## src/rtl/vector_sequencer.sv

```systemverilog
// Vector sequencer: plays a programmed table of control vectors out one per
// cycle, either once, looped, or one vector per Step pulse.
module vector_sequencer #(
   parameter int VEC_W = 42,
   parameter int DEPTH = 16,
   parameter int AW    = $clog2(DEPTH)
) (
   input  logic             Clock,
   input  logic             Reset,
   input  logic             Load_en,
   input  logic [AW-1:0]    Load_addr,
   input  logic [VEC_W-1:0] Load_data,
   input  logic             Start,
   input  logic             Stop,
   input  logic             Step,
   input  logic [1:0]       Mode,
   input  logic [AW-1:0]    Last_idx,
   output logic [VEC_W-1:0] Vec_out,
   output logic             Vec_valid,
   output logic [AW-1:0]    Vec_idx,
   output logic             Busy,
   output logic             Done,
   output logic [15:0]      Applied_count
);

   typedef enum logic [1:0] {IDLE, RUN, STEP_WAIT, DONE} state_t;

   state_t           state_q, state_nxt;
   logic [VEC_W-1:0] mem [DEPTH];
   logic [AW-1:0]    last_q;
   logic             loop_q;
   logic             restart, apply;
   logic [AW-1:0]    idx_nxt;

   // NOTE: every output of this block gets a default first so no path leaves a
   // signal unassigned, which would otherwise infer a latch.
   always_comb begin
      state_nxt = state_q;
      restart   = 1'b0;
      apply     = 1'b0;
      idx_nxt   = Vec_idx + AW'(1);
      if (Stop) begin
         state_nxt = IDLE;
      end else begin
         case (state_q)
            IDLE, DONE: begin
               if (Start) begin
                  restart   = 1'b1;
                  apply     = 1'b1;
                  idx_nxt   = '0;
                  state_nxt = (Mode == 2'b10) ? STEP_WAIT : RUN;
               end
            end
            RUN: begin
               if (Vec_idx < last_q) begin
                  apply = 1'b1;
               end else if (loop_q) begin
                  apply   = 1'b1;
                  idx_nxt = '0;
               end else begin
                  state_nxt = DONE;
               end
            end
            STEP_WAIT: begin
               if (Step) begin
                  if (Vec_idx < last_q) apply = 1'b1;
                  else                  state_nxt = DONE;
               end
            end
            default: state_nxt = IDLE;
         endcase
      end
   end

   // NOTE: sequential state uses non-blocking assignments so every register
   // samples pre-edge values regardless of statement order.
   always_ff @(posedge Clock or negedge Reset) begin
      if (!Reset) begin
         state_q       <= IDLE;
         Vec_out       <= '0;
         Vec_idx       <= '0;
         Applied_count <= '0;
         last_q        <= '0;
         loop_q        <= 1'b0;
      end else begin
         state_q <= state_nxt;
         if (restart) begin
            last_q <= Last_idx;
            loop_q <= (Mode == 2'b01);
         end
         if (apply) begin
            Vec_idx <= idx_nxt;
            Vec_out <= mem[idx_nxt];
            if (restart)                        Applied_count <= 16'd1;
            else if (Applied_count != 16'hFFFF) Applied_count <= Applied_count + 16'd1;
         end
      end
   end

   // NOTE: the vector table deliberately has no reset; its contents must
   // survive Reset, and leaving it out keeps it a plain register file.
   always_ff @(posedge Clock) begin
      if (Load_en && !Busy) mem[Load_addr] <= Load_data;
   end

   assign Busy      = (state_q == RUN) || (state_q == STEP_WAIT);
   assign Vec_valid = Busy;
   assign Done      = (state_q == DONE);

endmodule

```

## config.mk

```make
export PLATFORM = asap7
export DESIGN_NAME = vector_sequencer
export DESIGN_NICKNAME = d
export VERILOG_FILES = /design/src/rtl/vector_sequencer.sv
export SDC_FILE = /design/constraint.sdc
export NUM_CORES = 1
export LEC_CHECK = 0
export BUFFER_PORTS_ARGS = -buffer_cell BUFx2_ASAP7_75t_R
export CORE_ASPECT_RATIO = 1.75
export CORE_MARGIN = 2
export CORE_UTILIZATION = 25
export CORNER = BC
export DETAILED_ROUTE_END_ITERATION = 8
export PLACE_DENSITY_LB_ADDON = 0.25
export SYNTH_ARGS = -nofsm -noshare
export SYNTH_HDL_FRONTEND = slang
export SYNTH_SLANG_ARGS = --single-unit
```

## constraint.sdc

```tcl
# times in ps, capacitances in fF
create_clock -name Clock -period 330 [get_ports Clock]
set_input_delay 0 -clock Clock [delete_from_list [all_inputs] [get_ports Clock]]
set_output_delay 0 -clock Clock [all_outputs]
set_load 2 [all_outputs]
```

# [After elaboration in Yosys (flattened, before gate mapping)]
# Memories as Yosys holds them, arrays and structs flattened. A register that Yosys moved wholly into a read port is not among the register bits.
# Index checks and enable logic that the tools add are counted.
[totals] register_bits=27 wordCells=55 ram_bits=672 mem_count=1 output_inout_bits=65
[mem_list] name="mem" depth=16 width=42 rd=1 rd_ports_with_merged_regs=1 wr=1 line="29" source="logic [VEC_W-1:0] mem [DEPTH];"
[op_classes] addsub=2 n_mux=26 reduce_logical=9 n_eq_ne=11 magnitude_cmp=1
[ops] operator="$mux W16" count=2
[ops] operator="$add A16 B1 Y16 const B" count=1
[ops] operator="$mux W4" count=4
[ops] operator="$ne A16 B16 Y1 const B" count=1
[ops] operator="$ne A3 B3 Y1 const B" count=5
[ops] operator="$mux W2" count=7
[ops] operator="$mux W1" count=10
[ops] operator="$pmux W4 S2" count=1
[ops] operator="$eq A2 B2 Y1 const B" count=3
[ops] operator="$pmux W2 S3" count=1
[ops] operator="$reduce_and A5 Y1" count=1
[ops] operator="$add A4 B1 Y4 const B" count=1
[ops] operator="$eq A2 B1 Y1 const B" count=2
[ops] operator="$lt A4 B4 Y1" count=1
[ops] operator="$pmux W1 S3" count=1
[ops] operator="$logic_not A1 Y1" count=2
[ops] operator="$logic_not A2 Y1" count=1
[ops] operator="$reduce_and A2 Y1" count=1
[ops] operator="$reduce_bool A2 Y1" count=1
[ops] operator="$reduce_or A2 Y1" count=1
[ops] operator="$logic_and A1 B1 Y1" count=1
[ops] operator="$logic_or A1 B1 Y1" count=1

# [Logic depth before layout (Yosys ltp)]
# Gate-level depths: netlist of run 1.
[logic_depth] word_depth=6 depth_mapped=12 depth_no_buf=8

# [Least setup slack after synthesis of run 1]
# No wires, ideal clock.
[synth_timing] kind="register to register" startpoint="register Applied_count[0]" endpoint="register Applied_count[7]" required_ps=324.1 arrival_ps=280.6 stages_incl_launch_ff=10 path_slack_ps=43.4 synth_period_minus_slack_ps=286.6 path_cell_list="DFFASRHQNx1 -> OR5x1 -> OR4x1 -> OR5x1 -> NOR2x1 -> OR3x1 -> BUFx3 -> BUFx6f -> OAI21x1 -> OA211x2"
[synth_via] elab_chain_len=3
[synth_lines] item="from (decl)" line="23" source="output logic [15:0] Applied_count"
[synth_lines] item="from (signal assigned)" line="95" source="else if (Applied_count != 16'hFFFF) Applied_count <= Applied_count + 16'd1;"
[synth_lines] item="$add A16 B1 Y16 or $ne A16 B16 Y1 (tied branches)" line="95"
[synth_lines] item="$mux W16 or $reduce_bool A2 Y1 (tied branches)"
[synth_lines] item="$mux W16 or $reduce_and A2 Y1 (tied branches)"
# Several ways; a longest one is shown, not always the timed one. The select of a mux whose other input is x is not followed.
# A chain may end at the register's enable or synchronous reset.

# [Final worst setup path of run 1]
[layout_timing] startpoint="register Vec_idx[0]" endpoint="register Vec_out[2], read port of mem"
[layout_via] elab_chain_len=5
[layout_lines] item="from (decl)" line="20" source="output logic [AW-1:0] Vec_idx,"
[layout_lines] item="from (signal assigned)" line="92" source="Vec_idx <= idx_nxt;"
[layout_lines] item="$add A4 B1 Y4 or $lt A4 B4 Y1 (tied branches)" line="41, 55, 66"
[layout_lines] item="$mux W4 or $mux W1 (tied branches)" line="57, 66"
[layout_lines] item="$mux W4 or $mux W1 (tied branches)" line="55, 65"
[layout_lines] item="$pmux W4 S2 or $pmux W1 S3 (tied branches)" line="45" source="case (state_q)"
[layout_lines] item="$mux W4 or $mux W1 (tied branches)" line="42" source="if (Stop) begin"
[layout_lines] item="to (decl)" line="18" source="output logic [VEC_W-1:0] Vec_out,"
# Several ways; a longest one is shown, not always the timed one.

==> reports/results.txt, run 1 <==
Drt drc - 0
Ys async rst share - 9.31%
Worst Reg2Reg Path Length in Cells - 10
Leak - 319 nW
Hold violation count in the final report - 0
Fmax - 3.10 GHz
Critical Path Source Type - register
Power, Total - 0.0194 W
CTS tree - done
First-pass detailed-route iteration total - 4
WHS - 15.8 ps
Post-route ant nets - 0
R2r setup slk - 7 ps
Worst Max-Slew Pin Slew - 206 ps
Synth top area share - 39.8%
Switching share of power - 33.7%
Status - complete, no violations
Sequential fraction of the synthesis area - 45.1%
Synth top area cells - DFFHQNx1 (40%), AO21x1 (14%), NOR2x1 (13%), DFFASRHQNx1 (5.3%), BUFx2 (4.5%)
Die Y - 62.7 um
Clock transition at the registers of the reported paths - 16 ps
Initial Util - 25.2%
Slew headroom - 35.7%
Hold WC Path Type - primary input to async pin
Clock buffer depth - 3
Worst Setup SP - Vec_idx[0]
Worst-path fanout max - 15
Finished Layout Cells - 4607
Root buf cell - BUFx16f
Crit path capture - Vec_out[2]
Gr usage total - 6.61%
Vias - 33500
DP Worst Slack - 9.66 ps
Setup TNS Final - 0 ps
Post-Syn Instances - 3657
Final WL - 13.4 mm
RSZ-0062 raised after global routing - no
Cell Rows - 216
Fin crit share - 97.9%
Synth warn - 1
Tmin final - 323 ps
Largest net degree at the start of global routing - 77
Post-synthesis cell type count - 41
Vias in the first global route - 30100
Die Wd - 37.6 um
Commonest non-fill, non-tap cells in the layout - AO21x1 (772), NOR2x1 (721), DFFHQNx1 (672), BUFx2 (462), INVx1 (155)
Latest clock arrival within the worst-skew pair - 72 ps
Main synth FF type - DFFHQNx1
DP HPWL - 8.46 mm
# H-tree levels - 2
CTS sink count - 741
Core ar. - 0.00195 mm2
Fin. max-slew vios - 0
Power Density - 34700 mW/mm2
Routed vias/inst - 7.27
Sequential cell area - 222 um2
Req. time, crit path - 384 ps
Switch Pwr - 0.00653 W
Worst reg2reg path startpoint - Vec_idx[0]
Syn avg cell area - 0.135 um2
Crit path DAT - 377 ps
DR WL/cell - 2.91 um
Most common cell after layout, fill and taps aside - AO21x1
Boundary Pins - 123
Cts bufs inserted - 37
Endpoints failing setup - 0
IO Port Bufs - 122
Share of post-route cells with drive strength above 1 - 25.4%
Skew final - 7.57 ps
Fill cells - 8693
First-pass GRT wire length - 19.2 mm
Total global routing overflow - 0
Combinational share of power - 42.5%
Critical path type - register to register
P_int - 0.0128 W
Diodes inserted - 0
Sequential share of power - 42.1%
Placer congestion estimate - 0.546
Multi-input gate area - 238 um2
Max Cap Viol - 0
Die ar. - 0.00236 mm2
Clk network pwr share - 15.4%
Nets@finish - 4095
Maximum VDD drop - 0.0103 V
Initial drt markers - 651
CP endpoint kind - register
Final worst slack - 7.07 ps
R2R Path End - Vec_out[2]
Largest area contributor in the netlist - DFFHQNx1
Inst Count DP - 4202
Area delta synth->final - 13.2%
Seq cells post-synth - 741
Synthesized area - 493 um2
[power by group through the flow]
stage	clock network, W	logic (W)	registers, W
after floorplan	0	0.00700	0.00811
after global placement	0	0.00797	0.00830
after detailed placement	0	0.00800	0.00829
after CTS	0.00303	0.00826	0.00817
after global routing	0.00310	0.00864	0.00826
final	0.00298	0.00823	0.00815
[worst min-delay path by stage]
stage | startpoint | end | slack [ps] | depth (start not counted)
after floorplan | Reset | Applied_count[0] | -17 | 0
after global placement | Last_idx[0] | last_q[0] | 18 | 2
after detailed placement | Last_idx[0] | last_q[0] | 17 | 2
after CTS | Load_en | mem[10][21] | 0.1 | 6
after global routing | Load_data[30] | mem[6][30] | 12 | 6
final | Reset | Applied_count[3] | 16 | 8
[cell usage after synthesis (all sizes together) (2+ instances only)]
cell,instances
AND2,102
AND3,12
AND4,4
AO21,773
AO211,3
AO22,2
AO32,82
AOI21,84
AOI211,4
AOI221,3
BUF,333
DFFASRHQN,69
DFFHQN,672
INV,160
NAND2,49
NOR2,721
OA21,8
OA211,53
OA22,45
OA31,42
OAI21,142
OAI22,87
OR2,84
OR3,104
OR4,5
OR5,2
XNOR2,5
[logic make-up (layout without fill, tap and decap cells)]
group	count (synthesis)	after routing	synth area share (%)
buffers and inverters	493	834	6.63
other	1	69	0.00887
AO/OA/AOI/OAI	1332	1332	28.8
XOR/XNOR	5	5	0.163
adder cells (fa/ha/maj)	1	1	0.0266
flip-flops	741	741	45.1
AND/OR/NAND/NOR	1084	1084	19.3
[registers in the layout (all words and copies together) (netlist names)]
name	count
Applied_count	16
Vec_idx	4
Vec_out	42
last_q	4
loop_q	1
mem	672
state_q	2
[stage by stage]
stage          cell area (um2)  util [%]
3_5_place_dp               513      26.3
4_1_cts                    558      28.6
6_report                   558      28.6
3_3_place_gp               513      26.3
5_1_grt                    558      28.6
2_1_floorplan              496         -
[final cells by class]
cell class                 instances  area share, %
inverter                         160           1.28
tie                               69          0.541
timing repair buffer             606           9.20
clock buffer                      54           3.34
clock inverter                    14          0.321
tap                              541           2.83
sequential                       741           39.8
multi-input combinational       2422           42.7
[what timing repair did]
action                                 4_1_cts  5_1_grt
endpoints found under the hold margin      769        0
hold buffers                               334        0
resized for setup                            0        1
setup buffers                                0        3
setup endpoints to repair                    0       35
[worst max-delay path, stage by stage, from the launching register on]
cell and delay [ps]:
DFFASRHQNx1 58, INVx6 20, AO211x2 23, AO32x2 34, BUFx6f 21, AOI211x1 23, BUFx6f 26, BUFx3 31
OAI22x1 17, OA22x2 20, OA211x2 18
[routing by layer]
| metal | track usage (%) | vias to the layer above | routed length, um |
|---|---|---|---|
| M5 | 0.954 | 0 | 211 |
| M7 | 0 | - | 0 |
| M4 | 0.987 | 105 | 679 |
| M2 | 15.3 | 19200 | 5600 |
| M1 | - | 13100 | - |
| M3 | 14.5 | 1079 | 6900 |
| M6 | 0 | 0 | 0 |
Power figures use the tool's default switching activity.
==> run 2, diff against run 1 <==
clock period = 292 ps   (was 330 ps; I/O delays follow)
==> run 2 against run 1 <==
Effect of this change:
- the flow now finishes with violations (negative setup slack)
- utilization grew 0.49 points
- global-route usage increased by 0.23 points
- first-iteration DRC count rose by 9.4%
- fmax increased by 10%
- cell count rose by 1.7%
- total power increased by 15%
- worst hold slack got worse by 5.3 ps
- routed wire length rose by 3.6%
- clock power rose by 11%
==> reports/results.txt, run 2 (synthesized netlist as in run 1, its figures left out) <==
Root buf cell - BUFx16f
Routed vias/inst - 7.27 (about the same)
Post-route ant nets - 0 (unchanged)
Worst Reg2Reg Path Length in Cells - 9 (-1)
Max Cap Viol - 0 (unchanged)
Status - finished, violations left
Critical path type - register to register
Crit path DAT - 354 ps (-23 ps)
Worst reg2reg path startpoint - Vec_idx[3]
Clock buffer depth - 3 (unchanged)
CTS sink count - 741 (unchanged)
Die Wd - 37.6 um (unchanged)
Power Density - 39200 mW/mm2 (+13%)
Cell Rows - 216 (unchanged)
Initial Util - 25.2% (unchanged)
Area delta synth->final - 15.2%
Cts bufs inserted - 36 (-2.7%)
Hold WC Path Type - primary input to register
RSZ-0062 raised after global routing - yes
Regs by FF count - mem: 672 flops, Vec_out: 42 flops, Applied_count: 16 flops
Switching share of power - 33.7% (-0.076 points)
Worst Setup SP - Vec_idx[3]
R2R Path End - Vec_out[4]
R2r setup slk - -0.6 ps (-8 ps)
Final worst slack - -0.602 ps (-7.67 ps)
Sequential share of power - 41.4% (-0.7 points)
Combinational share of power - 43.8% (+1.3 points)
Top reg by flops - mem
Fmax - 3.42 GHz (+10%)
Largest net degree at the start of global routing - 63 (-18%)
Power, Total - 0.0223 W (+15%)
Req. time, crit path - 354 ps (-31 ps)
Final WL - 13.9 mm (+3.6%)
Hold path depth - 6
Nets@finish - 4177 (+2.0%)
Endpoints failing setup - 1 (+1)
First-pass detailed-route iteration total - 4 (unchanged)
Switch Pwr - 0.00749 W (+15%)
Placer congestion estimate - 0.548 (+0.49%)
Total global routing overflow - 0 (unchanged)
Boundary Pins - 123 (unchanged)
Vias - 34100 (+1.7%)
Worst-path fanout max - 13 (-2)
Fin. max-slew vios - 0 (unchanged)
Latest clock arrival within the worst-skew pair - 71 ps (about the same)
Share of post-route cells with drive strength above 1 - 26.9% (+1.5 points)
DR WL/cell - 2.96 um (+1.9%)
Worst Max-Slew Pin Slew - 193 ps (-12.4 ps)
Leak - 331 nW (+3.7%)
Inst Count DP - 4267 (+1.5%)
Diodes inserted - 0 (unchanged)
Gr usage total - 6.83% (+0.23 points)
Slew headroom - 39.6% (+3.9 points)
Placed cell area - 521 um2 (+1.6%)
Maximum VDD drop - 0.00933 V (-9.5%)
Initial drt markers - 712 (+9.4%)
Clk network pwr share - 14.9% (-0.5 points)
Tmin final - 293 ps (-30.3 ps)
Failing checks - negative setup slack
Skew final - 8.20 ps (+0.631 ps)
Hold path start - Load_data[3]
Fin crit share - 100% (+2.3 points)
P_int - 0.0148 W (+15%)
Vias in the first global route - 30900 (+2.3%)
First-pass GRT wire length - 19.9 mm (+3.3%)
Commonest non-fill, non-tap cells in the layout - AO21x1 (772), NOR2x1 (720), DFFHQNx1 (672), BUFx2 (468), INVx1 (154)
Max reg flops - 672 (unchanged)
IO Port Bufs - 122 (unchanged)
Critical Path Source Type - register
Die Y - 62.7 um (unchanged)
Core ar. - 0.00195 mm2 (unchanged)
Hold violation count in the final report - 0 (unchanged)
CTS tree - done
Setup TNS Final - -0.602 ps (-0.602 ps)
Finished Layout Cells - 4686 (+1.7%)
# H-tree levels - 2 (unchanged)
Post-route design area - 568 um2 (+1.7%)
Hold EP - mem[3][3]
Most common cell after layout, fill and taps aside - AO21x1
Die ar. - 0.00236 mm2 (unchanged)
CP endpoint kind - register
DP HPWL - 9.11 mm (+7.6%)
Clock transition at the registers of the reported paths - 18 ps (+3 ps)
Drt drc - 0 (unchanged)
-- run 2: layout make-up --
cell class	count	area, um2
Clock buffer	56	18.8
Clock inverter	8	0.714
Fill cell	8774	1380
Inverter	160	7.16
Multi-Input combinational cell	2422	238
Sequential cell	741	222
Tap cell	541	15.8
Tie cell	69	3.02
Timing Repair Buffer	689	61.6
-- run 2: power groups by stage --
stage / combinational (W) / clock, W / sequential [W]
2_1_floorplan: 0.00791 / 0 / 0.00916
3_3_place_gp: 0.00936 / 0 / 0.00937
3_5_place_dp: 0.00937 / 0 / 0.00936
4_1_cts: 0.00968 / 0.00336 / 0.00923
5_1_grt: 0.0102 / 0.00346 / 0.00933
6_report: 0.00975 / 0.00331 / 0.00921
-- run 2: worst max path at each step --
stage / cells after the start / endpoint
after floorplan: 9 / Applied_count[7]
after global placement: 10 / Vec_out[26]
after detailed placement: 10 / Vec_out[40]
after CTS: 9 / Vec_out[36]
after global routing: 10 / Vec_out[6]
final: 9 / Vec_out[4]
-- run 2: worst max-delay path, stage by stage, from the launching register on --
cell and delay, ps:
DFFASRHQNx1 50, XNOR2x2 27, AND2x2 13, AO32x1 24, BUFx6f 16, OA21x2 26, OR3x2 29, BUFx3 22
OR3x1 29, OA211x2 25
-- run 2: per-stage QoR --
stage / hold slack, ps / setup slack [ps] / util (%)
after floorplan: -16.9 / 5.43 / -
after global placement: 17.6 / 3.53 / 26.7
after detailed placement: 16.7 / 0.261 / 26.7
after CTS: 0.0453 / 1.63 / 29.0
after global routing: 9.26 / -3.77 / 29.1
final: 10.5 / -0.602 / 29.1
-- run 2: metal layers --
metal	track usage [%]	wire (um)	vias to the layer above	part of all wire (%)
M3	15.1	7240	1124	52
M5	1.01	227	0	1.6
M1	-	-	13200	-
M2	15.6	5690	19600	41
M4	1.10	714	102	5.1
M7	0	0	-	0
M6	0	0	0	0
-- run 2: repair_timing --
item                                    4_1_cts  5_1_grt
hold endpoints to repair                    738        0
resized for setup                             1       22
endpoints found under the setup margin       18       35
pin swaps                                     0       24
gates cloned                                  0        3
setup buffers                                 2       10
hold buffers                                340        0
==> run 3, diff against run 2 <==
CTS_BUF_LIST = BUFx4_ASAP7_75t_R   (was unset)
clock period = 282 ps   (was 292 ps; I/O delays follow)
==> run 3 against run 2 <==
Effect of this change:
- the run still ends with negative setup slack unresolved
- fmax up 0.72%
- via count up 4.3%
- first-iteration DRC count down 14%
- sequential power up 3.5%
- global-route usage up 0.36 points
- non-clock buffer count up 151
- register-to-register slack worse by 8 ps
- critical path type unchanged
- critical endpoint is now Vec_out[13]
==> reports/results.txt, run 3 (synthesized netlist as in run 1, its figures left out) <==
Most common cell after layout, fill and taps aside - AO21x1
Routed vias/inst - 7.15 (-1.7%)
Worst Max-Slew Pin Slew - 218 ps (+24.3 ps)
Slew headroom - 32.0% (-7.6 points)
Vias - 35500 (+4.3%)
Initial drt markers - 610 (-14%)
# H-tree levels - 3 (+1)
R2r setup slk - -9 ps (-8 ps)
Fin crit share - 103% (+2.8 points)
Skew final - 8.79 ps (+0.589 ps)
Hold path start - Load_en
Top reg by flops - mem
Switch Pwr - 0.00788 W (+5.1%)
Hold violation count in the final report - 0 (unchanged)
Crit path DAT - 364 ps (+10 ps)
RSZ-0062 raised after global routing - yes
Inst Count DP - 4302 (+0.82%)
Max Cap Viol - 0 (unchanged)
Gr usage total - 7.19% (+0.36 points)
Max reg flops - 672 (unchanged)
Tmin final - 291 ps (-2.08 ps)
Hold WC Path Type - primary input to register
Clk network pwr share - 12.9% (-2.0 points)
Switching share of power - 34.3% (+0.66 points)
Regs by FF count - mem: 672 flops, Vec_out: 42 flops, Applied_count: 16 flops
Total global routing overflow - 0 (unchanged)
Clock transition at the registers of the reported paths - 15 ps (-4 ps)
Finished Layout Cells - 4970 (+6.1%)
Worst Setup SP - last_q[3]
Fmax - 3.44 GHz (+0.72%)
Largest net degree at the start of global routing - 57 (-9.5%)
Failing checks - negative setup slack
Power Density - 39500 mW/mm2 (+0.63%)
Share of post-route cells with drive strength above 1 - 31.7% (+4.7 points)
CTS sink count - 741 (unchanged)
Core ar. - 0.00195 mm2 (unchanged)
DP HPWL - 9.46 mm (+3.9%)
Diodes inserted - 0 (unchanged)
IO Port Bufs - 122 (unchanged)
Cts bufs inserted - 114 (+220%)
Initial Util - 25.2% (unchanged)
Global route hottest layer - M3
Worst reg2reg path startpoint - last_q[3]
Final worst slack - -8.52 ps (-7.92 ps)
Combinational share of power - 45.5% (+1.7 points)
WHS - 12.6 ps (+2.12 ps)
Die Wd - 37.6 um (unchanged)
M3 Use GR - 16.0% (+0.83 points)
Sequential share of power - 41.6% (+0.2 points)
Die Y - 62.7 um (unchanged)
Root buf cell - BUFx4
Maximum VDD drop - 0.0106 V (+13%)
Commonest non-fill, non-tap cells in the layout - AO21x1 (772), NOR2x1 (720), DFFHQNx1 (672), BUFx2 (548), BUFx4 (179)
Vias in the first global route - 31900 (+3.3%)
Leak - 338 nW (+2.2%)
Clock buffer depth - 3 (unchanged)
DR WL/cell - 2.92 um (-1.5%)
M2 Usage GRT - 15.9% (+0.32 points)
Fin. max-slew vios - 0 (unchanged)
CTS tree - done
CP endpoint kind - register
Final WL - 14.5 mm (+4.5%)
Fill cells - 8973 (+2.3%)
Die ar. - 0.00236 mm2 (unchanged)
Critical path type - register to register
P_int - 0.0151 W (+2.0%)
First-pass detailed-route iteration total - 4 (unchanged)
Placer congestion estimate - 0.553 (+0.82%)
First-pass GRT wire length - 20.7 mm (+4.3%)
Cell Rows - 216 (unchanged)
Boundary Pins - 123 (unchanged)
Latest clock arrival within the worst-skew pair - 92 ps (+21 ps)
Post-route ant nets - 0 (unchanged)
Endpoints failing setup - 34 (+33)
Nets@finish - 4406 (+5.5%)
Setup TNS Final - -142 ps (-141 ps)
Worst-path fanout max - 9 (-4)
DP Worst Slack - -3.78 ps (-4.04 ps)
Req. time, crit path - 356 ps (+2 ps)
M4 Resource Use GR - 1.49% (+0.40 points)
Drt drc - 0 (unchanged)
Status - finished, violations left
Area delta synth->final - 17.9%
Critical Path Source Type - register
==> run 3: cell count changes in the layout (fill, tap and decap cells not counted), sizes merged <==
cell	previous run	this run
INV	168	179
BUF	745	1018
==> run 3: path summary, 6_finish.rpt <==
path / to / cells after the start
hold / removal: mem[1][17] / 7
setup reg to reg: Vec_out[13] / 10
hold reg to reg: Vec_out[40] / 2
min in group asynchronous: Vec_out[21] / 10
setup / recovery: Vec_out[13] / 10
max in group asynchronous: Vec_idx[2] / 10
==> run 3: area by class of cell <==
cell class                      count  area (um2)  area share, %
Clock buffer                      178        18.2           3.13
Tap cell                          541        15.8           2.71
Sequential cell                   741         222           38.2
Inverter                          160        7.19           1.24
Clock inverter                     19        1.08          0.186
Tie cell                           69        3.02          0.519
Multi-Input combinational cell   2422         239           41.1
Timing Repair Buffer              840        75.1           12.9
==> run 3: timing repair <==
item                       in CTS  in global routing
gates resized for setup        32                 45
gates cloned                    3                  2
hold buffers                  431                  0
hold endpoints to repair      798                  0
setup buffers                  14                 25
pin swaps                      13                 22
setup endpoints to repair      43                158
==> run 3: metal layers <==
layer / part of all wire, % / wire length (um)
M7: 0 / 0
M6: 0 / 0
M5: 1.9 / 270
M4: 6.0 / 865
M3: 52 / 7570
M2: 40 / 5790
==> run 3: per-stage QoR <==
step / util, % / total power (W) / instance area [um2]
6_report: 29.8 / 0.0229 / 581
5_1_grt: 29.8 / 0.0237 / 581
4_1_cts: 29.5 / 0.0228 / 577
3_5_place_dp: 26.8 / 0.0195 / 523
3_3_place_gp: 26.8 / 0.0195 / 523
2_1_floorplan: - / 0.0177 / 497
==> run 3: power by group through the flow <==
| stage | registers [W] | clock network (W) | logic (W) |
|---|---|---|---|
| after floorplan | 0.00949 | 0 | 0.00825 |
| after global routing | 0.00966 | 0.00316 | 0.0109 |
| after CTS | 0.00955 | 0.00302 | 0.0103 |
| after detailed placement | 0.00968 | 0 | 0.00981 |
| final | 0.00953 | 0.00296 | 0.0104 |
| after global placement | 0.00970 | 0 | 0.00979 |
==> run 3: worst max-delay path, cell delays in order (launching register included) <==
cell         delay (ps)
DFFASRHQNx1          45
XNOR2x2              27
AND2x2               13
AO32x2               33
BUFx6f               19
AO21x2               28
BUFx12f              17
BUFx6f               23
OAI22x1              12
OA22x2               19
OA211x2              18
